**src/rtl/ifetch_unit.sv**
```systemverilog
// ---------------------------------------------------------------------------
// ifetch_unit -- instruction fetch stage with a single PC register.
//
// Fetches one instruction per request from a combinational instruction
// memory. The word address is held on imem_pc for WAIT_CYCLES cycles, then
// imem_instr is captured into ir and ir_valid is raised. The instruction is
// held until control acknowledges it. The acknowledge advances pc
// sequentially or by a signed branch offset. Leaving the program range
// parks the unit in HALT until reset.
//
// Ports
//   clk, rst_n        clock, synchronous active-low reset
//   fetch_req         request the next instruction
//   imem_pc/instr     instruction memory address out / instruction in
//   ir, pc, ir_valid  fetched instruction, its address, valid flag
//   ir_ack            consume ir (only honoured while ir_valid)
//   br_taken/offset   redirect next fetch to pc+1+sext(br_offset)
//   halted            fetch stopped (pc left 0..PROG_LENGTH)
//   fetch_count       saturating count of consumed instructions
// ---------------------------------------------------------------------------
module ifetch_unit #(
   parameter int unsigned PROG_LENGTH = 31,
   parameter int unsigned WAIT_CYCLES = 1,
   parameter logic [31:0] RESET_PC    = 32'd0
) (
   input  logic        clk,
   input  logic        rst_n,
   input  logic        fetch_req,
   output logic [31:0] imem_pc,
   input  logic [31:0] imem_instr,
   output logic [31:0] ir,
   output logic [31:0] pc,
   output logic        ir_valid,
   input  logic        ir_ack,
   input  logic        br_taken,
   input  logic [15:0] br_offset,
   output logic        halted,
   output logic [15:0] fetch_count
);

   typedef enum logic [1:0] {
      S_IDLE,
      S_FETCH,
      S_VALID,
      S_HALT
   } state_t;

   localparam logic [3:0]  WAIT_LD   = 4'(WAIT_CYCLES);
   localparam logic [31:0] PROG_LAST = 32'(PROG_LENGTH);

   state_t      state_q, state_d;
   logic [31:0] pc_q, pc_d;
   logic [31:0] ir_q, ir_d;
   logic [3:0]  cnt_q, cnt_d;
   logic [15:0] fcnt_q, fcnt_d;

   logic [31:0] pc_seq, br_ext, pc_next;

   // Next address is relative to pc+1; wraps modulo 2^32 so a backward
   // branch from a low pc lands far above PROG_LENGTH and halts.
   assign pc_seq  = pc_q + 32'd1;
   assign br_ext  = {{16{br_offset[15]}}, br_offset};
   assign pc_next = br_taken ? (pc_seq + br_ext) : pc_seq;

   always_comb begin
      state_d = state_q;
      pc_d    = pc_q;
      ir_d    = ir_q;
      cnt_d   = cnt_q;
      fcnt_d  = fcnt_q;
      unique case (state_q)
         S_IDLE: begin
            if (fetch_req) begin
               state_d = S_FETCH;
               cnt_d   = WAIT_LD;
            end
         end
         S_FETCH: begin
            // Capture on the edge that ends the last wait cycle.
            if (cnt_q <= 4'd1) begin
               ir_d    = imem_instr;
               cnt_d   = 4'd0;
               state_d = S_VALID;
            end else begin
               cnt_d = cnt_q - 4'd1;
            end
         end
         S_VALID: begin
            if (ir_ack) begin
               pc_d = pc_next;
               if (fcnt_q != 16'hFFFF) fcnt_d = fcnt_q + 16'd1;
               if (pc_next > PROG_LAST) begin
                  state_d = S_HALT;
               end else if (fetch_req) begin
                  state_d = S_FETCH;
                  cnt_d   = WAIT_LD;
               end else begin
                  state_d = S_IDLE;
               end
            end
         end
         S_HALT: ;
         default: state_d = S_IDLE;
      endcase
   end

   always_ff @(posedge clk) begin
      if (!rst_n) begin
         state_q <= S_IDLE;
         pc_q    <= RESET_PC;
         ir_q    <= 32'd0;
         cnt_q   <= 4'd0;
         fcnt_q  <= 16'd0;
      end else begin
         state_q <= state_d;
         pc_q    <= pc_d;
         ir_q    <= ir_d;
         cnt_q   <= cnt_d;
         fcnt_q  <= fcnt_d;
      end
   end

   assign imem_pc     = pc_q;
   assign pc          = pc_q;
   assign ir          = ir_q;
   assign ir_valid    = (state_q == S_VALID);
   assign halted      = (state_q == S_HALT);
   assign fetch_count = fcnt_q;

endmodule

```
**config.mk**
```make
export PLATFORM = ihp-sg13g2
export DESIGN_NAME = ifetch_unit
export DESIGN_NICKNAME = d
export VERILOG_FILES = /design/src/rtl/ifetch_unit.sv
export SDC_FILE = /design/constraint.sdc
export NUM_CORES = 1
export LEC_CHECK = 0
export BUFFER_PORTS_ARGS = -buffer_cell sg13g2_buf_2
export CAP_MARGIN = 15
export CORE_ASPECT_RATIO = 1.75
export CORE_MARGIN = 20
export CORE_UTILIZATION = 50
export DETAILED_ROUTE_END_ITERATION = 8
export PLACE_DENSITY = 0.75
export SYNTH_ARGS = -nofsm -noshare
export SYNTH_HDL_FRONTEND = slang
export SYNTH_SLANG_ARGS = --single-unit
```
**constraint.sdc**
```tcl
create_clock -name clk -period 2.95 [get_ports clk]
set_clock_uncertainty 0.05 [all_clocks]
set_input_delay 0.1475 -clock clk [delete_from_list [all_inputs] [get_ports clk]]
set_output_delay 0.1475 -clock clk [all_outputs]
set_load 0.01 [all_outputs]
```
# After elaboration in Yosys (flattened, before gate mapping)
# Index checks and enable logic that the tools add are counted.
[op_classes]
mux = 12
addsub = 4
reduce_logical = 7
order_cmp = 2
n_eq_ne = 8
[op_table]
columns = ["cell", "n"]
rows = [
  ["adder 32 x 1 -> 32 bit, second input constant", 1],
  ["adder 32 bit", 1],
  ["greater-than comparator 32 x 5 -> 1 bit, second input constant", 1],
  ["2-to-1 mux 32 bit", 1],
  ["adder 16 x 1 -> 16 bit, second input constant", 1],
  ["2-to-1 mux 4 bit", 4],
  ["inequality test 16 bit, second input constant", 1],
  ["one-hot mux 4 bit (3 select lines)", 1],
  ["2-to-1 mux 2 bit", 4],
  ["inequality test 2 bit, second input constant", 3],
  ["one-hot mux 2 bit (3 select lines)", 1],
  ["AND reduction 3 bit", 2],
  ["equality test 2 bit, second input constant", 2],
  ["<= comparator 4 x 1 -> 1 bit, second input constant", 1],
  ["AND reduction 2 bit", 2],
  ["AND reduction 4 bit", 1],
  ["subtractor 4 x 1 -> 4 bit, second input constant", 1],
  ["nonzero test 3 bit", 1],
  ["equality test 2 x 1 -> 1 bit, second input constant", 1],
  ["zero test 2 bit", 1],
  ["inequality test 2 x 1 -> 1 bit, second input constant", 1],
  ["2-to-1 mux 1 bit", 1],
]
[word_totals]
out_inout_bits = 114
input_bits = 53
reg_bits = 86
wordCells = 38

# Depth between registers and ports, before layout
# Gate-level depths: netlist of the first run.
[logic_depth]
ltp_word = 7
depth_mapped = 20

# Worst setup path before layout of the first run
# No wires, ideal clock.
[synth_path]
path_type = "register to register"
start = "register pc_q[2], in the netlist imem_pc[2]"
end = "register cnt_q[0]"
required_ns = 2.762
setup_slack_ns = 0.154
setup_ns = 0.138
path_stages_with_launch = 19
arrival_ns = 2.607
synth_period_minus_slack_ns = 2.796
cell_sequence = "dfrbpq_1 -> buf_8 -> nand4_1 -> buf_4 -> buf_8 -> nor4_2 -> mux2_1 -> a21o_1 -> nor4_2 -> nand2b_1 -> buf_4 -> a221oi_1 -> or3_1 -> nand4_1 -> nor4_2 -> nand4_1 -> nor4_2 -> a21oi_1 -> a221oi_1"
[synth_via]
elab_chain_cells = 6
[synth_rtl]
columns = ["item", "line_no", "text"]
rows = [
  ["start: declaration", "52", "logic [31:0] pc_q, pc_d;"],
  ["start signal: assignment", "116", "pc_q <= pc_d;"],
  ["adder 32 x 1 -> 32 bit (*)", "61", "assign pc_seq = pc_q + 32'd1;"],
  ["adder 32 bit", "63", "assign pc_next = br_taken ? (pc_seq + br_ext) : pc_seq;"],
  ["2-to-1 mux 32 bit (*)", "63", ""],
  ["greater-than comparator 32 x 5 -> 1 bit (*)", "92", "if (pc_next > PROG_LAST) begin"],
  ["inequality test 2 bit (no source line) (*)", "-", ""],
  ["AND reduction 3 bit (no source line) (*)", "-", ""],
  ["end signal: assignment", "118", "cnt_q <= cnt_d;"],
  ["end: declaration", "54", "logic [3:0] cnt_q, cnt_d;"],
]
# Every way passes the cells marked *; elsewhere a longest branch is shown, timed or not.
# A chain may end at the register's enable or synchronous reset.

# Worst setup path after layout of the first run
[layout_path]
start = "register pc_q[5], in the netlist imem_pc[5]"
end = "register cnt_q[2]"
# The elaborated chain is that of the path after synthesis.

==> flow_metrics.tcl, run 1 <==
set metrics [dict create \
    mostFrequentLayoutCells "232 x buf_1, 191 x buf_2, 121 x nor2_1" \
    hold_depth 3 \
    rsz0062_at_grt "true" \
    synth_cell_types 36 \
    fin_ws_ns -0.0284 \
    maxCapViolCount 0 \
    clkSinkCount 86 \
    wl_metal2_um 20600 \
    rr_worst_depth 19 \
    r2r_setup_slack_ns -0.03 \
    critical_path.startpoint_type "flip-flop" \
    final_core_util 0.647 \
    required_ns 3.07 \
    r2r_end "cnt_q[2]" \
    period_needed_ns 2.98 \
    num_tap_cells 0 \
    cp-end-kind "flip-flop" \
    dp.cells 1466 \
    arrival_ns 3.10 \
    worst_pin_slew_ns 0.349 \
    setup_viol 6 \
    route.metal3.wl_um 14700 \
    final_common_cell "buf_1" \
    max_slew_margin 0.861 \
    cts-root-buf "buf_8" \
    rows 59 \
    grt_pass1_wl_um 59600 \
    drt_wl_total_um 39600 \
    vdd_drop_max_mv 4.76 \
    cts_inserted_buffers 17 \
    n_antenna_cell 0 \
    drtAntennaViolNets 0 \
    clk_path_buf_depth 2 \
    drt_first_pass_iters 5 \
    synth.avg_cell_area_um2 13.1 \
    coreArea_um2 29100 \
    wl_metal4_um 4200 \
    power.density_nw_per_um2 182 \
    drt_iter0_drc 665 \
    fin_crit_sh 1.01 \
    failed_checks "fanout limit, setup timing" \
    grt_start_max_net_pins 17 \
    first_global_vias 8712 \
    hold_viol_final 0 \
    p_leak_nw 741 \
    globalplace.congestion 0.527 \
    timing.rr.start "imem_pc[5]" \
    area_growth_pct 25.4 \
    wl_per_cell_um 25.6 \
    fanout_violations 1 \
    drcViolationCount 0 \
    fmax_ghz 0.336 \
    dieArea_um2 46100 \
    synthesis.area_um2 15000 \
    via_per_inst 6.18 \
    p_total_mw 3.42 \
    io_pins 167 \
    cts_tree "built" \
    clk_pin_slew_worst_paths_ns 0.03 \
    hold_ws_ns 0.0458 \
    num-nets-final 1589 \
    worstPathMaxFanout 7 \
    setup_tns_ns -0.105 \
    portBuffers 166 \
    overflow 0 \
    chipHeight_um 269 \
    ys_seq_area_frac 0.280 \
    hp-start "fetch_req" \
    grt_usage 0.113 \
    vias 9540 \
    htreeDepth 4 \
    hp-class "in -> reg" \
    yosysWarnings 1 \
    start_util 0.516 \
    final.fill_count 1563 \
    clk_latency_ns 0.30 \
    antenna_found_initial 0 \
    worstHoldEndpoint "state_q[0]" \
    hpwl_um 32000 \
    drive_gt1_frac 0.167 \
    ys_ff_latch 86 \
    fin_cells 1544 \
    slew_violations 0 \
    synth_cells 1146 \
    status "finished with violations" \
    die_x_um 171 \
    crit_type "reg -> reg" \
]
## flip-flops by register name (all words and copies together), names as in the netlist
name,flops
cnt_q,4
fetch_count,16
imem_pc,32
state_q,2
ir,32
## worst max-delay path by stage
| stage | depth (start not counted) | endpoint | slack [ns] | from |
|---|---|---|---|---|
| floorplan | 18 | cnt_q[0] | 0.15 | imem_pc[2] |
| global placement | 15 | cnt_q[0] | -0.10 | imem_pc[6] |
| detailed placement | 17 | cnt_q[0] | -0.13 | imem_pc[0] |
| CTS | 19 | cnt_q[0] | 0.01 | imem_pc[2] |
| global route | 21 | cnt_q[0] | -0.17 | imem_pc[0] |
| finish | 19 | cnt_q[2] | -0.03 | imem_pc[5] |
## routing by layer
layer / vias up / share of wire / global-route usage
Metal5: - / 0.00096 / 0
Metal4: 6 / 0.11 / 0.0158
Metal3: 541 / 0.37 / 0.144
Metal2: 4311 / 0.52 / 0.311
Metal1: 4682 / - / -
## per-stage QoR
step	cell area, um^2	worst slack, ns
finish	18800	-0.0284
floorplan	15600	0.154
CTS	18600	0.0104
detailed placement	17500	-0.127
global placement	17500	-0.103
global route	18800	-0.169
## worst max-delay path: stages (launching register included)
cell	delay (ns)
dfrbpq_1	0.28
nand3_1	0.25
nor3_2	0.16
buf_8	0.11
nand4_1	0.14
buf_1	0.12
xor2_1	0.12
o21ai_1	0.15
and3_1	0.15
a221oi_1	0.07
buf_2	0.11
buf_1	0.08
a221oi_1	0.18
buf_1	0.12
xnor2_1	0.09
nor3_2	0.11
nand4_1	0.18
nor4_2	0.14
a21o_1	0.15
a21oi_1	0.08
## cells in the mapped netlist
cell,n,share of area
a21o_1,17,0.014
a21oi_1,72,0.043
a21oi_2,1,0.00097
a221oi_1,32,0.031
a22oi_1,12,0.0087
and2_1,58,0.035
and3_1,18,0.015
and3_2,1,0.00085
and4_1,15,0.014
buf_1,103,0.050
buf_2,27,0.016
buf_4,13,0.013
buf_8,9,0.014
dfrbpq_1,86,0.28
inv_1,42,0.015
mux2_1,50,0.060
mux2_2,1,0.0013
nand2_1,94,0.045
nand2_2,3,0.0022
nand2b_1,14,0.0085
nand3_1,52,0.031
nand3b_1,8,0.0068
nand4_1,33,0.024
nor2_1,123,0.059
nor2b_1,11,0.0066
nor3_1,39,0.024
nor3_2,4,0.0043
nor4_1,29,0.021
nor4_2,9,0.013
o21ai_1,48,0.029
or2_1,15,0.0091
or3_1,10,0.0085
or4_1,5,0.0048
tiehi,1,0.00048
xnor2_1,70,0.068
xor2_1,21,0.020
## logic make-up (layout without fill, tap and decap cells)
family | after synthesis | in the layout | share of synthesized area
DFF | 86 | 86 | 0.280
muxes | 51 | 51 | 0.0617
AOI/OAI and AO/OA | 182 | 182 | 0.127
and+or+nand+nor | 541 | 541 | 0.334
buffers and inverters | 194 | 507 | 0.108
xor gates and xnor gates | 91 | 91 | 0.0879
other | 1 | 86 | 0.000483
## cell type report
class / count / area (um^2) / share of cell area
multi-input cells: 865 / 9250 / 0.491
inverters: 42 / 229 / 0.0121
flip-flops and latches: 86 / 4220 / 0.224
clock buffers: 17 / 749 / 0.0398
tie cells: 86 / 624 / 0.0331
clock inverters: 10 / 54.4 / 0.00289
repair buffers: 438 / 3710 / 0.197
## power breakdown
group / total [mW] / internal (mW) / switching, mW
Clock: 1.23 / 0.822 / 0.407
Sequential: 1.67 / 1.65 / 0.0256
Combinational: 0.525 / 0.234 / 0.290
Total: 3.42 / 2.70 / 0.723
## timing repair
action                     4_1_cts  5_1_grt
setup buffers                   32       19
hold buffers                     1        0
hold endpoints to repair         3        0
gates resized for setup         11       16
pin swaps                       10       22
setup endpoints to repair        6        8
Power figures use the tool's default switching activity.
==> run 2: changes to the inputs <==
--- a/config.mk
+++ b/config.mk
@@ -12,6 +12,7 @@
 export CORE_UTILIZATION = 50
 export DETAILED_ROUTE_END_ITERATION = 8
 export PLACE_DENSITY = 0.75
+export SKIP_LAST_GASP = 1
 export SYNTH_ARGS = -nofsm -noshare
 export SYNTH_HDL_FRONTEND = slang
 export SYNTH_SLANG_ARGS = --single-unit
==> run 2 against run 1 <==
  * The flow still finishes with violations (fanout limit, setup timing)
  * Cell count unchanged
  * Sequential share of layout area about the same
  * Combinational power barely moved
  * Clock power hardly changed
  * Sequential cell count unchanged
  * Hold slack about the same
  * Critical endpoint unchanged
  * Non-clock buffer count unchanged
==> flow_metrics.tcl, run 2 (synthesized netlist as in run 1, its figures left out) <==
set metrics [dict create \
    hpwl_um 32000 \
    pwr-share-seq 0.488 \
    mostFrequentLayoutCells "234 x buf_1, 189 x buf_2, 121 x nor2_1" \
    required_ns 3.07 \
    via_per_inst 6.20 \
    drive_gt1_frac 0.166 \
    switching_share 0.211 \
    critical_path.startpoint_type "flip-flop" \
    dp.cells 1466 \
    wl_metal4_um 4000 \
    worst_pin_slew_ns 0.348 \
    drtAntennaViolNets 0 \
    r2r_end "cnt_q[2]" \
    num_tap_cells 0 \
    setup_viol 4 \
    timing.rr.start "imem_pc[5]" \
    max_slew_margin 0.861 \
    p_clk_frac 0.359 \
    rows 59 \
    grt_start_max_net_pins 17 \
    hold_depth 3 \
    p_sw_uw 724 \
    r2r_setup_slack_ns -0.02 \
    wl_per_cell_um 25.6 \
    portBuffers 166 \
    hold_viol_final 0 \
    area_growth_pct 25.3 \
    fanout_violations 1 \
    routed.top_layer "Metal5" \
    final_common_cell "buf_1" \
    drt_first_pass_iters 5 \
    antenna_found_initial 0 \
    p_leak_nw 741 \
    vias 9569 \
    cp-end-kind "flip-flop" \
    cts_inserted_buffers 17 \
    drcViolationCount 0 \
    clk_path_buf_depth 2 \
    cts_tree "built" \
    vdd_drop_max_mv 4.75 \
    fin_cells 1544 \
    power.density_nw_per_um2 182 \
    start_util 0.516 \
    crit_type "reg -> reg" \
    worstHoldEndpoint "state_q[0]" \
    intPower_mw 2.70 \
    failed_checks "fanout limit, setup timing" \
    cts-root-buf "buf_8" \
    wl_metal2_um 20700 \
    num-nets-final 1589 \
    hold_ws_ns 0.0462 \
    htreeDepth 4 \
    die_x_um 171 \
    hp-start "fetch_req" \
    first_global_vias 8712 \
    fin_ws_ns -0.0153 \
    n_antenna_cell 0 \
    period_needed_ns 2.97 \
    io_pins 167 \
    fmax_ghz 0.337 \
    worstPathMaxFanout 7 \
    fin_crit_sh 1.01 \
    clkSinkCount 86 \
    coreArea_um2 29100 \
    hp-class "in -> reg" \
    clk_latency_ns 0.30 \
    grt_usage 0.113 \
    route.metal3.wl_um 14800 \
    maxCapViolCount 0 \
    dieArea_um2 46100 \
    chipHeight_um 269 \
    final.fill_count 1564 \
    rr_worst_depth 19 \
    overflow 0 \
    status "finished with violations" \
    rsz0062_at_grt "true" \
    grt_pass1_wl_um 59600 \
    globalplace.congestion 0.527 \
    arrival_ns 3.09 \
    drt_wl_total_um 39500 \
    clk_pin_slew_worst_paths_ns 0.03 \
    drt_iter0_drc 695 \
    slew_violations 0 \
    p_comb_frac 0.153 \
]
## run 2: cell types whose count changed in the layout (fill, tap and decap cells not counted)
cell,delta
buf_1,+2
buf_2,-2
## run 2: final cells by class
cell class	instances	area [um^2]	area share
tie cells	86	624	0.0332
repair buffers	438	3710	0.197
flip-flops and latches	86	4220	0.224
multi-input cells	865	9250	0.491
clock inverters	10	54.4	0.00289
inverters	42	229	0.0121
clock buffers	17	749	0.0398
## run 2: per-layer routing
layer,up-vias,GRT usage
Metal5,-,0
Metal4,4,0.0158
Metal3,520,0.144
Metal2,4363,0.311
Metal1,4682,-
## run 2: worst max path at each step
stage | startpoint | end
3_3_place_gp | imem_pc[6] | cnt_q[0]
5_1_grt | imem_pc[0] | cnt_q[0]
2_1_floorplan | imem_pc[2] | cnt_q[0]
3_5_place_dp | imem_pc[0] | cnt_q[0]
6_report | imem_pc[5] | cnt_q[2]
4_1_cts | imem_pc[2] | cnt_q[0]
## run 2: per-stage QoR
| stage | setup TNS (ns) | setup slack (ns) | util | cell area (um^2) | total power, mW |
|---|---|---|---|---|---|
| 5_1_grt | -1.03 | -0.169 | 0.647 | 18800 | 3.54 |
| 2_1_floorplan | 0 | 0.154 | - | 15600 | 2.02 |
| 6_report | -0.0398 | -0.0153 | 0.647 | 18800 | 3.43 |
| 4_1_cts | 0 | 0.0104 | 0.639 | 18600 | 3.43 |
| 3_5_place_dp | -0.700 | -0.127 | 0.602 | 17500 | 2.18 |
| 3_3_place_gp | -0.540 | -0.103 | 0.602 | 17500 | 2.17 |
## run 2: timing repair
item	in CTS	in global routing
hold endpoints to repair	3	0
setup buffers	32	19
pin swaps	10	22
hold buffers	1	0
setup endpoints to repair	6	8
resized for setup	11	14
## run 2: power by group through the flow
stage / Sequential (mW) / Combinational [mW] / Clock [mW]
2_1_floorplan: 1.68 / 0.338 / 0
3_3_place_gp: 1.68 / 0.492 / 0
3_5_place_dp: 1.68 / 0.500 / 0
4_1_cts: 1.67 / 0.514 / 1.25
5_1_grt: 1.67 / 0.573 / 1.29
6_report: 1.67 / 0.524 / 1.23
## run 2: critical path: stages (launching register included)
cell,delay (ns)
dfrbpq_1,0.27
nand3_1,0.25
nor3_2,0.16
buf_8,0.11
nand4_1,0.15
buf_1,0.12
xor2_1,0.12
o21ai_1,0.16
and3_1,0.15
a221oi_1,0.07
buf_2,0.11
buf_1,0.08
a221oi_1,0.19
buf_1,0.12
xnor2_1,0.09
nor3_2,0.10
nand4_1,0.18
nor4_2,0.14
a21o_1,0.15
a21oi_1,0.08
==> run 3: changes to the inputs <==
--- a/config.mk
+++ b/config.mk
@@ -8,11 +8,11 @@
 export BUFFER_PORTS_ARGS = -buffer_cell sg13g2_buf_2
 export CAP_MARGIN = 15
 export CORE_ASPECT_RATIO = 1.75
-export CORE_MARGIN = 20
 export CORE_UTILIZATION = 50
 export DETAILED_ROUTE_END_ITERATION = 8
-export PLACE_DENSITY = 0.75
+export PLACE_DENSITY = 0.72
 export SKIP_LAST_GASP = 1
+export SLEW_MARGIN = 20
 export SYNTH_ARGS = -nofsm -noshare
 export SYNTH_HDL_FRONTEND = slang
 export SYNTH_SLANG_ARGS = --single-unit
==> constraint.sdc (replaced) <==
create_clock -name clk -period 3.1 [get_ports clk]
set_clock_uncertainty 0.05 [all_clocks]
set_input_delay 0.155 -clock clk [delete_from_list [all_inputs] [get_ports clk]]
set_output_delay 0.155 -clock clk [all_outputs]
set_load 0.01 [all_outputs]
==> run 3 against run 2 <==
  * The run ends with fanout limit unresolved
  * Sequential cell count stayed put
  * Sequential power is 5% lower
  * Power shrank 5.5%
  * Hold slack improved by 0.010 ns
  * Sequential share of layout area up 0.56 points
  * Fmax grew 0.78%
  * Core utilization fell by 2.7 points
  * Wire length shrank 3.3%
  * Count of clock-buffer cells in the layout stayed put
  * Critical path depth down 1
  * Die area fell by 4.7%
  * Cell count fell by 4.0%
  * Critical path type unchanged
  * Largest cell class unchanged
  * Largest power group unchanged
==> flow_metrics.tcl, run 3 (synthesized netlist as in run 1, its figures left out) <==
set metrics [dict create \
    status "finished with violations" \
    failed_checks "fanout limit" \
    fin_cells 1482 \
    period_needed_ns 2.94 \
    critPathLaunch "imem_pc[1]" \
    cts-root-buf "buf_8" \
    pwr-share-seq 0.491 \
    switching_share 0.208 \
    fmax_ghz 0.340 \
    area_growth_pct 22.2 \
    clk_latency_ns 0.29 \
    chipHeight_um 264 \
    dp.cells 1409 \
    wl_per_cell_um 25.8 \
    start_util 0.507 \
    worstPathMaxFanout 7 \
    cts_inserted_buffers 17 \
    cp-end-kind "flip-flop" \
    die_x_um 166 \
    clkSinkCount 86 \
    clk_path_buf_depth 2 \
    io_pins 167 \
    multi_input_area_um2 9280 \
    drcViolationCount 0 \
    register_area_um2 4220 \
    antenna_found_initial 0 \
    grt_start_max_net_pins 17 \
    setup_tns_ns 0 \
    mostFrequentLayoutCells "191 x buf_2, 173 x buf_1, 122 x nor2_1" \
    p_total_mw 3.24 \
    required_ns 3.21 \
    p_sw_uw 672 \
    place_ws_ns -0.0846 \
    hp-class "in -> reg" \
    slowest_delay_ns 0.25 \
    p_leak_nw 789 \
    num_tap_cells 0 \
    rows 60 \
    arrival_ns 3.06 \
    dieArea_um2 43900 \
    coreArea_um2 29600 \
    intPower_mw 2.56 \
    crit_type "reg -> reg" \
    maxCapViolCount 0 \
    cpMaxStageDelayCell "and4_2" \
    fanout_violations 1 \
    drt_iter0_drc 931 \
    critical_path.startpoint_type "flip-flop" \
    drive_gt1_frac 0.173 \
    globalplace.congestion 0.551 \
    final.fill_count 1673 \
    hold_viol_final 0 \
    final_common_cell "buf_2" \
    grt_pass1_wl_um 58100 \
    drt_first_pass_iters 5 \
    fin_crit_sh 0.949 \
    grt_usage 0.115 \
    first_global_vias 8392 \
    r2r_setup_slack_ns 0.16 \
    via_per_inst 6.18 \
    vias 9158 \
    p_comb_frac 0.151 \
    num-nets-final 1527 \
    timing.rr.start "imem_pc[1]" \
    setup_viol 0 \
    portBuffers 166 \
    hpwl_um 31000 \
    fin_ws_ns 0.158 \
    htreeDepth 4 \
    rsz0062_at_grt "true" \
    vdd_drop_max_mv 1.37 \
    clk_pin_slew_worst_paths_ns 0.03 \
    max_slew_margin 0.863 \
    cpMostUsedCell "a221oi_1" \
    critical_path.cell_chain "buf_2 > and4_2 > buf_1 > a221oi_1 > or4_1 > o21ai_1 > buf_1 > a221oi_1 > or2_1 > a221oi_1 > buf_2 > a221oi_1 > xnor2_1 > nor3_2 > nand4_1 > nor4_2 > a21o_1 > a21oi_1" \
    drt_wl_total_um 38200 \
    cts_tree "built" \
    power.density_nw_per_um2 176 \
    hp-start "fetch_req" \
    p_clk_frac 0.358 \
    n_antenna_cell 0 \
    drtAntennaViolNets 0 \
    slew_violations 0 \
    worst_pin_slew_ns 0.343 \
    overflow 0 \
]
## run 3: changes by cell type in the layout (fill, tap and decap cells not counted), sizes merged
| cell | previous run | this run |
|---|---|---|
| buf | 454 | 392 |
## run 3: area by class of cell
class | count | area share
Clock buffer | 17 | 0.0408
Inverter | 42 | 0.0125
Tie cell | 86 | 0.0340
Clock inverter | 10 | 0.00296
Sequential cell | 86 | 0.230
Multi-Input combinational cell | 865 | 0.505
Timing Repair Buffer | 376 | 0.175
## run 3: metal layers
| metal | GRT usage | up-vias | routed length [um] |
|---|---|---|---|
| Metal3 | 0.150 | 515 | 14600 |
| Metal2 | 0.323 | 4074 | 19600 |
| Metal4 | 0.0112 | 10 | 4000 |
| Metal1 | - | 4559 | - |
| Metal5 | 0 | - | 35 |
## run 3: repair_timing
| item | in CTS | in global routing |
|---|---|---|
| pin swaps | 6 | 39 |
| resized for setup | 1 | 31 |
| setup buffers | 7 | 38 |
| hold buffers | 1 | 0 |
| endpoints found under the setup margin | 6 | 7 |
| hold endpoints to repair | 2 | 0 |
## run 3: stage by stage
stage	hold WS [ns]	util	instance area (um^2)
after floorplan	0.199	-	15600
after global placement	0.210	0.575	17000
after detailed placement	0.214	0.575	17000
after CTS	0.0436	0.605	17900
after global routing	0.0385	0.620	18400
final	0.0565	0.620	18400
## run 3: power by group through the flow
| stage | registers, mW | clock network (mW) | logic (mW) |
|---|---|---|---|
| after floorplan | 1.60 | 0 | 0.322 |
| after global placement | 1.60 | 0 | 0.459 |
| after detailed placement | 1.60 | 0 | 0.462 |
| after CTS | 1.59 | 1.18 | 0.468 |
| after global routing | 1.59 | 1.23 | 0.534 |
| final | 1.59 | 1.16 | 0.489 |
## run 3: path summary, 6_finish.rpt
| kind | end | depth (start not counted) |
|---|---|---|
| max | cnt_q[1] | 18 |
| min | state_q[0] | 3 |
| max reg2reg | cnt_q[1] | 18 |
| min reg2reg | cnt_q[3] | 2 |
## run 3: worst max-delay path, delay by kind of cell (launching register included)
| family | cells | cell delay (ns) |
|---|---|---|
| simple gates | 6 | 1.14 |
| xor+xnor | 1 | 0.19 |
| flops | 1 | 0.20 |
| buf+inv | 4 | 0.50 |
| compound gates | 7 | 0.74 |
